Note: the PDK is modified. The flow below ran on ASAP7 with modified .lib files, in which the cells' delays, pin capacitances and power were randomly rescaled. The results are therefore not those of the original ASAP7. The other PDK files (.lef, .gds, wire RC) are unchanged.

**src/rtl/debug_dump_unit.sv**
```systemverilog
// debug_dump_unit: UART-driven run/halt/step controller that snapshots PC, instruction and register file and streams them as a framed byte dump.
// Optional DEBUG_CYCLE_COUNT_EN appends a saturating 32-bit enabled-cycle counter to every frame and adds the 'z' clear command.
module debug_dump_unit #(
  parameter int NUM_REGS = 32,
  parameter int DATA_W = 32,
  parameter logic [7:0] HDR_BYTE = 8'hA5
) (
  input  logic                         clk,
  input  logic                         resetN,
  input  logic [7:0]                   rxData,
  input  logic                         rxValid,
  output logic [7:0]                   txData,
  output logic                         txValid,
  input  logic                         txReady,
  input  logic [NUM_REGS*DATA_W-1:0]   regFlat,
  input  logic [DATA_W-1:0]            pc,
  input  logic [31:0]                  instr,
  output logic                         enable,
  output logic                         halted,
  output logic                         busy,
  output logic [7:0]                   cmdEcho
);
  localparam int DB = DATA_W / 8;
`ifdef DEBUG_CYCLE_COUNT_EN
  localparam int CB = 4;
`else
  localparam int CB = 0;
`endif
  localparam int NB = 1 + DB + 4 + NUM_REGS * DB + CB;
  localparam int FW = NB * 8;
  localparam int IW = $clog2(NB + 1);
  typedef enum logic [2:0] {S_HALT, S_RUN, S_STEP, S_CAP, S_SEND} state_t;
  state_t state, state_nx;
  logic [IW-1:0] idx, idx_nx;
  logic [FW-1:0] snap, frame;
  logic cmd_ok, known, acc, last;
  assign cmd_ok = rxValid && (state == S_HALT || state == S_RUN);
  assign txValid = state == S_SEND;
  assign txData = txValid ? snap[FW-1 -: 8] : 8'h00;
  assign acc = txValid && txReady;
  assign last = idx == IW'(NB - 1);
  assign enable = state == S_RUN || state == S_STEP;
  assign halted = state == S_HALT;
  assign busy = state == S_CAP || state == S_SEND;
`ifdef DEBUG_CYCLE_COUNT_EN
  logic [31:0] cyc_cnt;
  logic clr;
  assign clr = cmd_ok && state == S_HALT && rxData == 8'h7A;
  assign known = rxData inside {8'h63, 8'h68, 8'h73, 8'h64} || clr;
  always_ff @(posedge clk or negedge resetN)
    if (!resetN) cyc_cnt <= '0;
    else if (clr) cyc_cnt <= '0;
    else if (enable && cyc_cnt != '1) cyc_cnt <= cyc_cnt + 32'd1;
`else
  assign known = rxData inside {8'h63, 8'h68, 8'h73, 8'h64};
`endif
  always_comb begin
    frame = '0;
    frame[FW-1 -: 8] = HDR_BYTE;
    frame[FW-9 -: DATA_W] = pc;
    frame[FW-9-DATA_W -: 32] = instr;
    for (int i = 0; i < NUM_REGS; i++)
      frame[CB*8 + (NUM_REGS-1-i)*DATA_W +: DATA_W] = regFlat[i*DATA_W +: DATA_W];
`ifdef DEBUG_CYCLE_COUNT_EN
    frame[31:0] = cyc_cnt;
`endif
  end
  always_comb begin
    state_nx = state;
    idx_nx = idx;
    case (state)
      S_HALT, S_RUN:
        if (cmd_ok)
          state_nx = rxData == 8'h63 ? S_RUN :
                     rxData == 8'h68 ? S_HALT :
                     rxData == 8'h73 ? S_STEP :
                     rxData == 8'h64 ? S_CAP : state;
      S_STEP: state_nx = S_CAP;
      S_CAP: begin
        state_nx = S_SEND;
        idx_nx = '0;
      end
      S_SEND:
        if (acc) begin
          idx_nx = idx + 1'b1;
          state_nx = last ? S_HALT : S_SEND;
        end
      default: state_nx = S_HALT;
    endcase
  end
  always_ff @(posedge clk or negedge resetN)
    if (!resetN) begin
      state <= S_HALT;
      idx <= '0;
      cmdEcho <= 8'h00;
    end else begin
      state <= state_nx;
      idx <= idx_nx;
      cmdEcho <= cmd_ok && known ? rxData : cmdEcho;
    end
  // The snapshot is a shift register: the head byte is always the one on the wire.
  always_ff @(posedge clk)
    if (state == S_CAP) snap <= frame;
    else if (acc) snap <= snap << 8;
endmodule

```
**config.mk**
```make
export PLATFORM = asap7
export DESIGN_NAME = debug_dump_unit
export DESIGN_NICKNAME = d
export VERILOG_FILES = /design/src/rtl/debug_dump_unit.sv
export SDC_FILE = /design/constraint.sdc
export NUM_CORES = 2
export LEC_CHECK = 0
export BC_NLDM_LIB_FILES = /design/modified/asap7sc7p5t_AO_RVT_FF_nldm_211120.lib /design/modified/asap7sc7p5t_INVBUF_RVT_FF_nldm_220122.lib /design/modified/asap7sc7p5t_OA_RVT_FF_nldm_211120.lib /design/modified/asap7sc7p5t_SIMPLE_RVT_FF_nldm_211120.lib /design/modified/asap7sc7p5t_SEQ_RVT_FF_nldm_220123.lib
export BUFFER_PORTS_ARGS = -buffer_cell BUFx3_ASAP7_75t_R
export CAP_MARGIN = 0
export CORE_MARGIN = 1.2
export CORE_UTILIZATION = 52
export CORNER = BC
export CTS_BUF_LIST = BUFx8_ASAP7_75t_R
export DETAILED_ROUTE_END_ITERATION = 7
export PLACE_DENSITY = 0.79
export SYNTH_ARGS = -nofsm -noshare
export SYNTH_HDL_FRONTEND = slang
export SYNTH_SLANG_ARGS = --single-unit
export TNS_END_PERCENT = 50
```
**constraint.sdc**
```tcl
# times in ps, capacitances in fF
create_clock -name clk -period 354 [get_ports clk]
set_clock_uncertainty 5 [all_clocks]
set_input_delay 53.1 -clock clk [delete_from_list [all_inputs] [get_ports clk]]
set_output_delay 53.1 -clock clk [all_outputs]
set_load 10 [all_outputs]
```
**asap7_excerpts/config.mk**
```make
# From asap7/config.mk (excerpt)
# A value set with ?= is a default, which the design's own settings replace.
export DONT_USE_CELLS          = *x1p*_ASAP7* *xp*_ASAP7*
export DONT_USE_CELLS          += SDF* ICG*
export IO_PLACER_H             ?= M4
export IO_PLACER_V             ?= M5
export MIN_ROUTING_LAYER       ?= M2
export MIN_CLK_ROUTING_LAYER   ?= M4
export MAX_ROUTING_LAYER       ?= M7
```
**asap7_excerpts/tech.lef**
```lef
# From asap7/lef/asap7_tech_1x_201209.lef (excerpt)
LAYER M2
  TYPE ROUTING ;
  DIRECTION HORIZONTAL ;
  WIDTH 0.018 ;
  PITCH 0.045 0.036 ;
END M2
LAYER M3
  TYPE ROUTING ;
  DIRECTION VERTICAL ;
  PITCH 0.036 ;
  WIDTH 0.018 ;
END M3
LAYER M4
  TYPE ROUTING ;
  DIRECTION HORIZONTAL ;
  PITCH 0.048 ;
  WIDTH 0.024 ;
END M4
LAYER M5
  TYPE ROUTING ;
  DIRECTION VERTICAL ;
  PITCH 0.048 ;
  WIDTH 0.024 ;
END M5
LAYER M6
  TYPE ROUTING ;
  DIRECTION HORIZONTAL ;
  PITCH 0.064 ;
  WIDTH 0.032 ;
END M6
LAYER M7
  TYPE ROUTING ;
  DIRECTION VERTICAL ;
  PITCH 0.064 ;
  WIDTH 0.032 ;
  TYPE ROUTING ;
  DIRECTION VERTICAL ;
END M7
# From asap7/lef/asap7sc7p5t_28_R_1x_220121a.lef (excerpt)
SITE asap7sc7p5t
  CLASS CORE ;
  SIZE 0.054 BY 0.270 ;
END asap7sc7p5t
```
**asap7_excerpts/setRC.tcl**
```tcl
# From asap7/setRC.tcl (excerpt)
# kohm/um and fF/um, for estimates until the routed wires are extracted.
set_layer_rc -layer M2 -resistance 4.62311E-02 -capacitance 1.84542E-01
set_layer_rc -layer M3 -resistance 3.63251E-02 -capacitance 1.53955E-01
set_layer_rc -layer M4 -resistance 2.03083E-02 -capacitance 1.89434E-01
set_layer_rc -layer M5 -resistance 1.93005E-02 -capacitance 1.71593E-01
set_layer_rc -layer M6 -resistance 1.18619E-02 -capacitance 1.76146E-01
set_layer_rc -layer M7 -resistance 1.25311E-02 -capacitance 1.47030E-01
set_wire_rc -signal -resistance 3.23151E-02 -capacitance 1.73323E-01
set_wire_rc -clock -resistance 5.13971E-02 -capacitance 1.44549E-01
```
**asap7_excerpts/modified/cells.lib**
```liberty
/* modified .lib: these are not the original PDK's values */
/* Excerpt of the modified library that the flow read. It holds, for a selection of cell families,
   the type with the most total area after synthesis. It also covers part of the worst setup path
   after synthesis. Some of that path's arcs have their delay table, with only the index points near
   the path's slews and loads. Where several tables fit an arc's edges, the slowest sets its delay;
   tables that set no delay on this path are left out. The other tables are samples, cut to their
   first index points. All files have the units and conditions of the first. Other cells, attributes
   and tables are omitted. */
/* /design/modified/asap7sc7p5t_AO_RVT_FF_nldm_211120.lib (modified) */
library (asap7sc7p5t_AO_RVT_FF_nldm_211120) {
  delay_model : table_lookup;
  capacitive_load_unit (1,ff);
  leakage_power_unit : "1pW";
  time_unit : "1ps";
  voltage_unit : "1V";
  nom_voltage : 0.77;
  lu_table_template (delay_template_7x7_x1) {
    variable_1 : input_net_transition;
    variable_2 : total_output_net_capacitance;
  }
  power_lut_template (power_template_7x7_x1) {
    variable_1 : input_transition_time;
    variable_2 : total_output_net_capacitance;
  }
  cell (AOI21x1_ASAP7_75t_R) {
    area : 0.11664;
    leakage_power () {
      value : 160.777;
    }
    pin (Y) {
      direction : output;
      function : "(!A1 * !B) + (!A2 * !B)";
      max_capacitance : 23.04;
      timing () {
        related_pin : "B";
        timing_sense : negative_unate;
        timing_type : combinational;
        when : "(A1 * !A2)";
        cell_rise (delay_template_7x7_x1) {
          index_1 ("10, 20, 40");
          index_2 ("0.72, 1.44");
          values ( \
            "9.13504, 11.0722", \
            "11.5587, 13.9932", \
            "14.7991, 17.9991" \
          );
        }
      }
      internal_power () {
        related_pin : "B";
        when : "(!A1 * !A2)";
        rise_power (power_template_7x7_x1) {
          index_1 ("5, 10, 20");
          index_2 ("0.36, 0.72");
          values ( \
            "0.418992, 0.425161", \
            "0.411941, 0.415363", \
            "0.417417, 0.418641" \
          );
        }
      }
    }
    pin (A1) {
      direction : input;
      capacitance : 1.48775;
    }
    pin (A2) {
      direction : input;
      capacitance : 1.30772;
    }
    pin (B) {
      direction : input;
      capacitance : 1.48994;
    }
  }
}
/* /design/modified/asap7sc7p5t_INVBUF_RVT_FF_nldm_220122.lib (modified) */
library (asap7sc7p5t_INVBUF_RVT_FF_nldm_211120) {
  lu_table_template (delay_template_7x7_x1) {
    variable_1 : input_net_transition;
    variable_2 : total_output_net_capacitance;
  }
  cell (BUFx2_ASAP7_75t_R) {
    area : 0.0729;
    leakage_power () {
      value : 162.65;
    }
    pin (Y) {
      direction : output;
      function : "A";
      max_capacitance : 92.16;
    }
    pin (A) {
      direction : input;
      capacitance : 0.779007;
    }
  }
  cell (BUFx6f_ASAP7_75t_R) {
    area : 0.1458;
    pin (Y) {
      direction : output;
      function : "A";
      max_capacitance : 184.32;
      timing () {
        related_pin : "A";
        timing_sense : positive_unate;
        timing_type : combinational;
        cell_rise (delay_template_7x7_x1) {
          index_1 ("10, 20, 40, 80");
          index_2 ("5.76, 11.52, 23.04");
          values ( \
            "19.0678, 22.9116, 30.0304", \
            "22.4401, 26.3006, 33.4625", \
            "27.088, 31.0452, 38.2046", \
            "33.1713, 37.2607, 44.4313" \
          );
        }
      }
    }
    pin (A) {
      direction : input;
      capacitance : 1.79977;
    }
  }
  cell (INVx1_ASAP7_75t_R) {
    area : 0.04374;
    leakage_power () {
      value : 44.0319;
    }
    pin (Y) {
      direction : output;
      function : "!A";
      max_capacitance : 46.08;
    }
    pin (A) {
      direction : input;
      capacitance : 0.827296;
    }
  }
  cell (INVx2_ASAP7_75t_R) {
    area : 0.05832;
    pin (Y) {
      direction : output;
      function : "!A";
      max_capacitance : 92.16;
      timing () {
        related_pin : "A";
        timing_sense : negative_unate;
        timing_type : combinational;
        cell_rise (delay_template_7x7_x1) {
          index_1 ("40, 80");
          index_2 ("2.88, 5.76, 11.52");
          values ( \
            "28.7061, 40.6274, 58.2593", \
            "38.7153, 54.5916, 78.4464" \
          );
        }
      }
    }
    pin (A) {
      direction : input;
      capacitance : 1.59774;
    }
  }
}
/* /design/modified/asap7sc7p5t_OA_RVT_FF_nldm_211120.lib (modified) */
library (asap7sc7p5t_OA_RVT_FF_nldm_211120) {
  lu_table_template (delay_template_7x7_x1) {
    variable_1 : input_net_transition;
    variable_2 : total_output_net_capacitance;
  }
  power_lut_template (power_template_7x7_x1) {
    variable_1 : input_transition_time;
    variable_2 : total_output_net_capacitance;
  }
  cell (OA211x2_ASAP7_75t_R) {
    area : 0.11664;
    leakage_power () {
      value : 193.371;
    }
    pin (Y) {
      direction : output;
      function : "(A1 * B * C) + (A2 * B * C)";
      max_capacitance : 92.16;
      timing () {
        related_pin : "C";
        timing_sense : positive_unate;
        timing_type : combinational;
        when : "(A1 * A2 * B)";
        cell_fall (delay_template_7x7_x1) {
          index_1 ("10, 20, 40, 80");
          index_2 ("1.44, 2.88");
          values ( \
            "33.2579, 36.6424", \
            "37.0635, 40.4537", \
            "45.2934, 48.6859", \
            "59.2818, 62.8914" \
          );
        }
      }
      internal_power () {
        related_pin : "C";
        when : "(!A1 * A2 * B)";
        rise_power (power_template_7x7_x1) {
          index_1 ("5, 10, 20");
          index_2 ("1.44, 2.88, 5.76");
          values ( \
            "0.379737, 0.389665, 0.404944", \
            "0.376216, 0.385807, 0.401218", \
            "0.371845, 0.379948, 0.384674" \
          );
        }
      }
    }
    pin (A1) {
      direction : input;
      capacitance : 0.698104;
    }
    pin (A2) {
      direction : input;
      capacitance : 0.735841;
    }
    pin (B) {
      direction : input;
      capacitance : 0.563752;
    }
    pin (C) {
      direction : input;
      capacitance : 0.576967;
    }
  }
}
/* /design/modified/asap7sc7p5t_SIMPLE_RVT_FF_nldm_211120.lib (modified) */
library (asap7sc7p5t_SIMPLE_RVT_FF_nldm_250407) {
  lu_table_template (delay_template_7x7) {
    variable_1 : input_net_transition;
    variable_2 : total_output_net_capacitance;
  }
  cell (AND2x2_ASAP7_75t_R) {
    area : 0.08748;
    cell_leakage_power : 178.21;
    leakage_power () {
      value : 178.21;
    }
    pin (Y) {
      direction : output;
      function : "(A * B)";
      max_capacitance : 92.16;
    }
    pin (A) {
      direction : input;
      capacitance : 0.548561;
    }
    pin (B) {
      direction : input;
      capacitance : 0.559701;
    }
  }
  cell (AND3x4_ASAP7_75t_R) {
    area : 0.20412;
    pin (Y) {
      direction : output;
      function : "(A * B * C)";
      max_capacitance : 184.32;
      timing () {
        related_pin : "A";
        timing_sense : positive_unate;
        timing_type : combinational;
        cell_rise (delay_template_7x7) {
          index_1 ("20, 40, 80");
          index_2 ("2.88, 5.76");
          values ( \
            "33.6441, 37.9352", \
            "39.4885, 43.871", \
            "47.2361, 51.6059" \
          );
        }
      }
    }
    pin (A) {
      direction : input;
      capacitance : 1.0527;
    }
    pin (B) {
      direction : input;
      capacitance : 1.00949;
    }
    pin (C) {
      direction : input;
      capacitance : 1.0439;
    }
  }
  cell (NAND2x1_ASAP7_75t_R) {
    area : 0.08748;
    cell_leakage_power : 121.218;
    leakage_power () {
      value : 121.218;
    }
    pin (Y) {
      direction : output;
      function : "(!A) + (!B)";
      max_capacitance : 46.08;
      timing () {
        related_pin : "B";
        timing_sense : negative_unate;
        timing_type : combinational;
        cell_fall (delay_template_7x7) {
          index_1 ("20, 40, 80");
          index_2 ("0.72, 1.44, 2.88");
          values ( \
            "11.4402, 15.1372, 21.0122", \
            "13.7011, 18.6624, 26.4336", \
            "15.9484, 22.358, 32.7811" \
          );
        }
      }
    }
    pin (A) {
      direction : input;
      capacitance : 1.35951;
    }
    pin (B) {
      direction : input;
      capacitance : 1.36149;
    }
  }
  cell (NOR2x1_ASAP7_75t_R) {
    area : 0.08748;
    cell_leakage_power : 59.6348;
    leakage_power () {
      value : 59.6348;
    }
    pin (Y) {
      direction : output;
      function : "(!A * !B)";
      max_capacitance : 46.08;
      timing () {
        related_pin : "A";
        timing_sense : negative_unate;
        timing_type : combinational;
        cell_rise (delay_template_7x7) {
          index_1 ("5, 10, 20");
          index_2 ("0.72, 1.44");
          values ( \
            "10.228, 13.0756", \
            "12.0652, 15.0037", \
            "14.432, 17.9356" \
          );
        }
      }
    }
    pin (A) {
      direction : input;
      capacitance : 1.29643;
    }
    pin (B) {
      direction : input;
      capacitance : 1.31399;
    }
  }
  cell (OR3x1_ASAP7_75t_R) {
    area : 0.08748;
    cell_leakage_power : 125.228;
    leakage_power () {
      value : 125.228;
    }
    pin (Y) {
      direction : output;
      function : "(A) + (B) + (C)";
      max_capacitance : 46.08;
      timing () {
        related_pin : "A";
        timing_sense : positive_unate;
        timing_type : combinational;
        cell_rise (delay_template_7x7) {
          index_1 ("5, 10");
          index_2 ("0.72, 1.44");
          values ( \
            "9.88567, 11.9454", \
            "11.2783, 13.3406" \
          );
        }
      }
    }
    pin (A) {
      direction : input;
      capacitance : 0.692917;
    }
    pin (B) {
      direction : input;
      capacitance : 0.649978;
    }
    pin (C) {
      direction : input;
      capacitance : 0.685044;
    }
  }
  cell (TIEHIx1_ASAP7_75t_R) {
    area : 0.04374;
    cell_leakage_power : 1.66915;
    leakage_power () {
      value : 1.66915;
    }
    pin (H) {
      direction : output;
      function : "1";
    }
  }
  cell (XOR2x2_ASAP7_75t_R) {
    area : 0.16038;
    cell_leakage_power : 246.043;
    leakage_power () {
      value : 246.043;
    }
    pin (Y) {
      direction : output;
      function : "(A * !B) + (!A * B)";
      max_capacitance : 92.16;
      timing () {
        related_pin : "A";
        timing_sense : non_unate;
        timing_type : combinational;
        cell_rise (delay_template_7x7) {
          index_1 ("5, 10, 20");
          index_2 ("1.44, 2.88");
          values ( \
            "30.5122, 33.927", \
            "32.4503, 35.8706", \
            "35.8211, 39.2443" \
          );
        }
      }
    }
    pin (A) {
      direction : input;
      capacitance : 0.995826;
    }
    pin (B) {
      direction : input;
      capacitance : 1.08174;
    }
  }
}
/* /design/modified/asap7sc7p5t_SEQ_RVT_FF_nldm_220123.lib (modified) */
library (asap7sc7p5t_SEQ_RVT_FF_nldm_220123) {
  lu_table_template (delay_template_7x7) {
    variable_1 : input_net_transition;
    variable_2 : total_output_net_capacitance;
  }
  power_lut_template (passive_power_template_7x1) {
    variable_1 : input_transition_time;
  }
  cell (DFFASRHQNx1_ASAP7_75t_R) {
    area : 0.37908;
    pin (QN) {
      direction : output;
      function : "IQN";
      max_capacitance : 46.08;
      timing () {
        related_pin : "CLK";
        timing_sense : non_unate;
        timing_type : rising_edge;
        cell_fall (delay_template_7x7) {
          index_1 ("5, 10");
          index_2 ("5.76, 11.52, 23.04");
          values ( \
            "94.1711, 120.116, 166.43", \
            "96.7346, 122.678, 168.952" \
          );
        }
      }
    }
    pin (CLK) {
      direction : input;
      capacitance : 0.618877;
    }
    pin (D) {
      direction : input;
      capacitance : 0.766818;
    }
    pin (RESETN) {
      direction : input;
      capacitance : 0.987578;
    }
    pin (SETN) {
      direction : input;
      capacitance : 1.43229;
    }
    ff (IQN,IQNN) {
      clear : "!SETN";
      clocked_on : "CLK";
      next_state : "!D";
      preset : "!RESETN";
    }
  }
  cell (DFFHQNx1_ASAP7_75t_R) {
    area : 0.2916;
    leakage_power () {
      value : 220.019;
    }
    pin (QN) {
      direction : output;
      function : "IQN";
      max_capacitance : 46.08;
    }
    pin (CLK) {
      direction : input;
      capacitance : 0.642072;
      internal_power () {
        when : "(!D * !QN)";
        fall_power (passive_power_template_7x1) {
          index_1 ("5, 10, 20");
          values ( \
            "0.897824, 0.890577, 0.884126" \
          );
        }
      }
    }
    pin (D) {
      direction : input;
      capacitance : 0.76426;
    }
    ff (IQN,IQNN) {
      clocked_on : "CLK";
      next_state : "!D";
    }
  }
}
```
Results with the modified .lib:
Use of the excerpt's cells after synthesis --
Cells by type:
- DFFHQNx1 | number 1096, total area 319.594 um^2
- OA211x2 | number 1085, total area 126.554 um^2
- AOI21x1 | number 1081, total area 126.088 um^2
- NAND2x1 | number 1095, total area 95.791 um^2
- BUFx2 | number 379, total area 27.629 um^2
- DFFASRHQNx1 | number 19, total area 7.203 um^2
- BUFx6f | number 9, total area 1.312 um^2
- INVx1 | number 30, total area 1.312 um^2
- AND2x2 | number 13, total area 1.137 um^2
- NOR2x1 | number 13, total area 1.137 um^2
- OR3x1 | number 4, total area 0.350 um^2
- AND3x4 | number 1, total area 0.204 um^2
- XOR2x2 | number 1, total area 0.160 um^2
- INVx2 | number 2, total area 0.117 um^2
- TIEHIx1 | number 1, total area 0.044 um^2
- other types (19) | number 160, total area 30.910 um^2
- total | number 4989, total area 739.541 um^2

Cell delays on the worst setup path before layout --
No wires, ideal clock.
Launch: kind reg2reg, clock arrival at the launching flip-flop 0.0 ps
Arc by arc:
- DFFASRHQNx1 | pins CLK to QN, transitions rise to fall, slew at the input 0.0 ps, load capacitance 6.66 fF, arc delay 95.7 ps, arrival at the output 95.7 ps
- INVx2 | pins A to Y, transitions fall to rise, slew at the input 74.5 ps, load capacitance 3.56 fF, arc delay 41.0 ps, arrival at the output 136.7 ps
- AND3x4 | pins A to Y, transitions rise to rise, slew at the input 50.4 ps, load capacitance 1.80 fF, arc delay 39.9 ps, arrival at the output 176.5 ps
- BUFx6f | pins A to Y, transitions rise to rise, slew at the input 14.1 ps, load capacitance 9.42 fF, arc delay 22.9 ps, arrival at the output 199.4 ps
- BUFx6f | pins A to Y, transitions rise to rise, slew at the input 17.0 ps, load capacitance 12.89 fF, arc delay 26.2 ps, arrival at the output 225.6 ps
- BUFx6f | pins A to Y, transitions rise to rise, slew at the input 21.8 ps, load capacitance 7.79 fF, arc delay 24.2 ps, arrival at the output 249.8 ps
- BUFx2 | pins A to Y, transitions rise to rise, slew at the input 15.2 ps, load capacitance 13.59 fF, arc delay 43.2 ps, arrival at the output 292.9 ps
- NAND2x1 | pins B to Y, transitions rise to fall, slew at the input 56.8 ps, load capacitance 0.57 fF, arc delay 13.5 ps, arrival at the output 306.4 ps
- OA211x2 | pins C to Y, transitions fall to fall, slew at the input 20.5 ps, load capacitance 1.49 fF, arc delay 37.4 ps, arrival at the output 343.8 ps
- AOI21x1 | pins B to Y, transitions fall to rise, slew at the input 13.2 ps, load capacitance 0.76 fF, arc delay 10.0 ps, arrival at the output 353.8 ps
End of the path: arrival time 353.8 ps, data required time 326.3 ps, path slack -27.5 ps

Results with the modified .lib:
==> flow_summary_export.csv <==
group,metric,value,unit
hold_path,min_path_type,"primary input to flop",
critical_path,path_cells,"BUFx3 -> INVx4 -> AND3x4 -> BUFx6f -> BUFx12f -> BUFx12f -> BUFx6f -> BUFx12f -> BUFx6f -> NAND2x1 -> OA211x2 -> AOI21x1",
global_routing,grt_first_pass_wirelength,34730,um
global_routing,grt_max_degree,75,
sta,max_freq,2.318,GHz
clock_network,clock-sinks,1115,
placement,port_buffers,1119,
sta,fin_crit_sh,1.219,
critical_path,cp.required,440,ps
pwr,ir_drop,0.01518,V
detailed_routing,drt_iter0_drc,2417,
sta,layout_setup_ws,-77.43,ps
layout,fin_area,1188,um2
clock_network,clkTransAtPathRegs,20,ps
yosys,syn_inst,4989,
detailed_routing,via_per_inst,8.484,
yosys,synthTopCellsByArea,"DFFHQNx1 43%, OA211x2 17%, AOI21x1 17%",
detailed_routing,post-route-drc-count,0,
critical_path,critPathCaptureType,"flop",
yosys,yosysMostFrequentCell,"DFFHQNx1",
clock_network,cts_buffers,107,
floorplanning,rows,139,
sta,rsz0062_at_grt,"yes",
global_routing,overflow,0,
clock_network,clockBufferDepth,3,
yosys,syn_area,739.5,um2
floorplanning,die-area,1609,um2
pwr,leakagePower,1.558,uW
pwr,finalPower,36900,uW
detailed_routing,via_count,83820,
sta,period_needed,431.4,ps
yosys,yosysWarnings,1,
critical_path,critPathSlowestCell,"DFFASRHQNx1",
global_routing,grt_pass1_vias,59180,
sta,setup_violations,1097,
yosys,yosysTopAreaCell,"DFFHQNx1",
yosys,ys_seq_area_frac,0.4419,
detailed_routing,wl_per_cell,3.590,um
sta,drv_slew,0,
layout,diodes,0,
placement,place_inst,6299,
yosys,yosys.area.top_type_share,0.4322,
status,violations,"hold timing, setup timing",
detailed_routing,wl,35470,um
placement,dpl_cell_area,833.4,um2
yosys,synth_seq_cells,1115,
floorplanning,coreArea,1413,um2
yosys,synth.distinct_cells,34,
placement,place_hpwl,15330,um
critical_path,worstPathArrival,518,ps
floorplanning,die_w,40.11,um
yosys,synth_area_per_cell,0.1482,um2
yosys,ys.flop_type,"DFFHQNx1",
sta,max_slew_margin,0.6257,
layout,final-instance-count-excl-fill,9880,
status,status,"complete, but fails checks",
layout,nNetsFinal,10550,
sta,worst_pin_slew,119.8,ps
critical_path,startpoint_type,"flop",
clock_network,cts-root-buf,"BUFx8",
sta,fin_hold_ws,-0.02472,ps
detailed_routing,postRouteAntennaNets,0,
sta,tns,-43269,ps
clock_network,cts_tree,"built",
layout,area_growth,60.59,%
critical_path,max_stage_delay,81,ps
pwr,power.density,31070,nW/um2
floorplanning,die_h,40.11,um
flow_run,maxCapViolCount,0,
global_routing,grt_usage,0.1706,
yosys,async_flop_share,0.01704,
detailed_routing,first_pass_iters,6,
layout,layout-drive-gt1-share,0.6496,
floorplanning,initial_core_util,0.5235,
placement,gp_congestion,0.5992,
sta,hold_viol_final,1,
critical_path,critPathKind,"flop to flop",
critical_path,cp_max_fo,14,
yosys,synth_common_cells,"1096 x DFFHQNx1, 1095 x NAND2x1, 1085 x OA211x2",
floorplanning,ios,1120,
clock_network,worstSkewPairLatency,118,ps
clock_network,htreeDepth,3,
==> flip-flops by register name (all words and copies together), names as in the netlist <==
signal   count
state        3
snap      1096
idx          8
cmdEcho      8
==> worst paths after layout <==
check                      slack [ps]          to  cells after the start        start
max                               -77   snap[441]                     12     state[0]
min                             -0.02  snap[1020]                      6  regFlat[28]
max reg2reg                       -77   snap[441]                     12     state[0]
min reg2reg                        53  snap[1087]                      1   snap[1087]
max in group asynchronous         287  cmdEcho[6]                      6       resetN
min in group asynchronous          17      idx[6]                      6       resetN
==> critical path, delay by kind of cell (launching register included) <==
family / cells / cell delay, ps
buffers and inverters: 8 / 183
DFF: 1 / 81
and+or+nand+nor: 2 / 56
AOI/OAI and AO/OA: 2 / 53
==> placed cells by master (no fill, tap or decap), types with 5 or more instances in the layout <==
| cell type | count |
|---|---|
| INVx3 | 5 |
| AND3x1 | 7 |
| AND4x1 | 5 |
| NOR2x1 | 10 |
| BUFx12f | 379 |
| BUFx4f | 39 |
| INVx1 | 57 |
| BUFx6f | 155 |
| INVx2 | 7 |
| AND2x2 | 9 |
| OAI21x1 | 5 |
| BUFx3 | 1209 |
| AO22x1 | 8 |
| NAND2x2 | 89 |
| BUFx2 | 2988 |
| AO21x1 | 17 |
| BUFx4 | 46 |
| NAND2x1 | 1007 |
| TIEHIx1 | 19 |
| AOI21x1 | 1081 |
| BUFx8 | 150 |
| DFFHQNx1 | 1096 |
| DFFASRHQNx1 | 19 |
| OA211x2 | 1085 |
==> power by group <==
group | total, uW | switching [uW] | internal [uW] | leakage [uW]
Sequential | 12500 | 2060 | 10400 | 0.225
Combinational | 19500 | 8620 | 10900 | 1.29
Clock | 4870 | 2190 | 2680 | 0.0436
Total | 36900 | 12900 | 24000 | 1.56
==> kinds of logic after synthesis <==
| family | share of synthesized area |
|---|---|
| simple gates | 0.1363 |
| xor+xnor | 0.0002169 |
| other cells | 0.00005914 |
| flops | 0.4419 |
| compound gates | 0.3471 |
| buf+inv | 0.07442 |
==> metrics by stage <==
stage | utilization | setup WS [ps]
after floorplan | - | -26.80
after global placement | 0.5900 | -31.00
after detailed placement | 0.5900 | -32.95
after CTS | 0.7135 | -65.95
after global routing | 0.8408 | -78.27
final | 0.8408 | -77.43
==> layer usage <==
layer  GRT usage  up-vias  wire length, um
M7             0        -              145
M6             0       47               67
M5       0.06172       99             3433
M4       0.07542     2740             6241
M3        0.3430    11980            17220
M2        0.3573    42190             8356
M1             -    26770                -
==> cell type report <==
cell class / instances / area, um2
multi-input cells: 3352 / 363.3
inverters: 33 / 1.618
tie cells: 19 / 0.8311
clock inverters: 43 / 2.624
well taps: 348 / 10.15
fillers: 2778 / 224.9
flip-flops and latches: 1115 / 326.8
clock buffers: 147 / 25.72
repair buffers: 4823 / 456.6
==> what timing repair did <==
action,CTS,global route
gates resized for setup,525,699
cloned,121,161
hold endpoints to repair,1123,1082
setup endpoints to repair,1090,1110
setup buffers,70,79
pin swaps,22,169
hold buffers,1338,1647
Power figures use the tool's default switching activity.
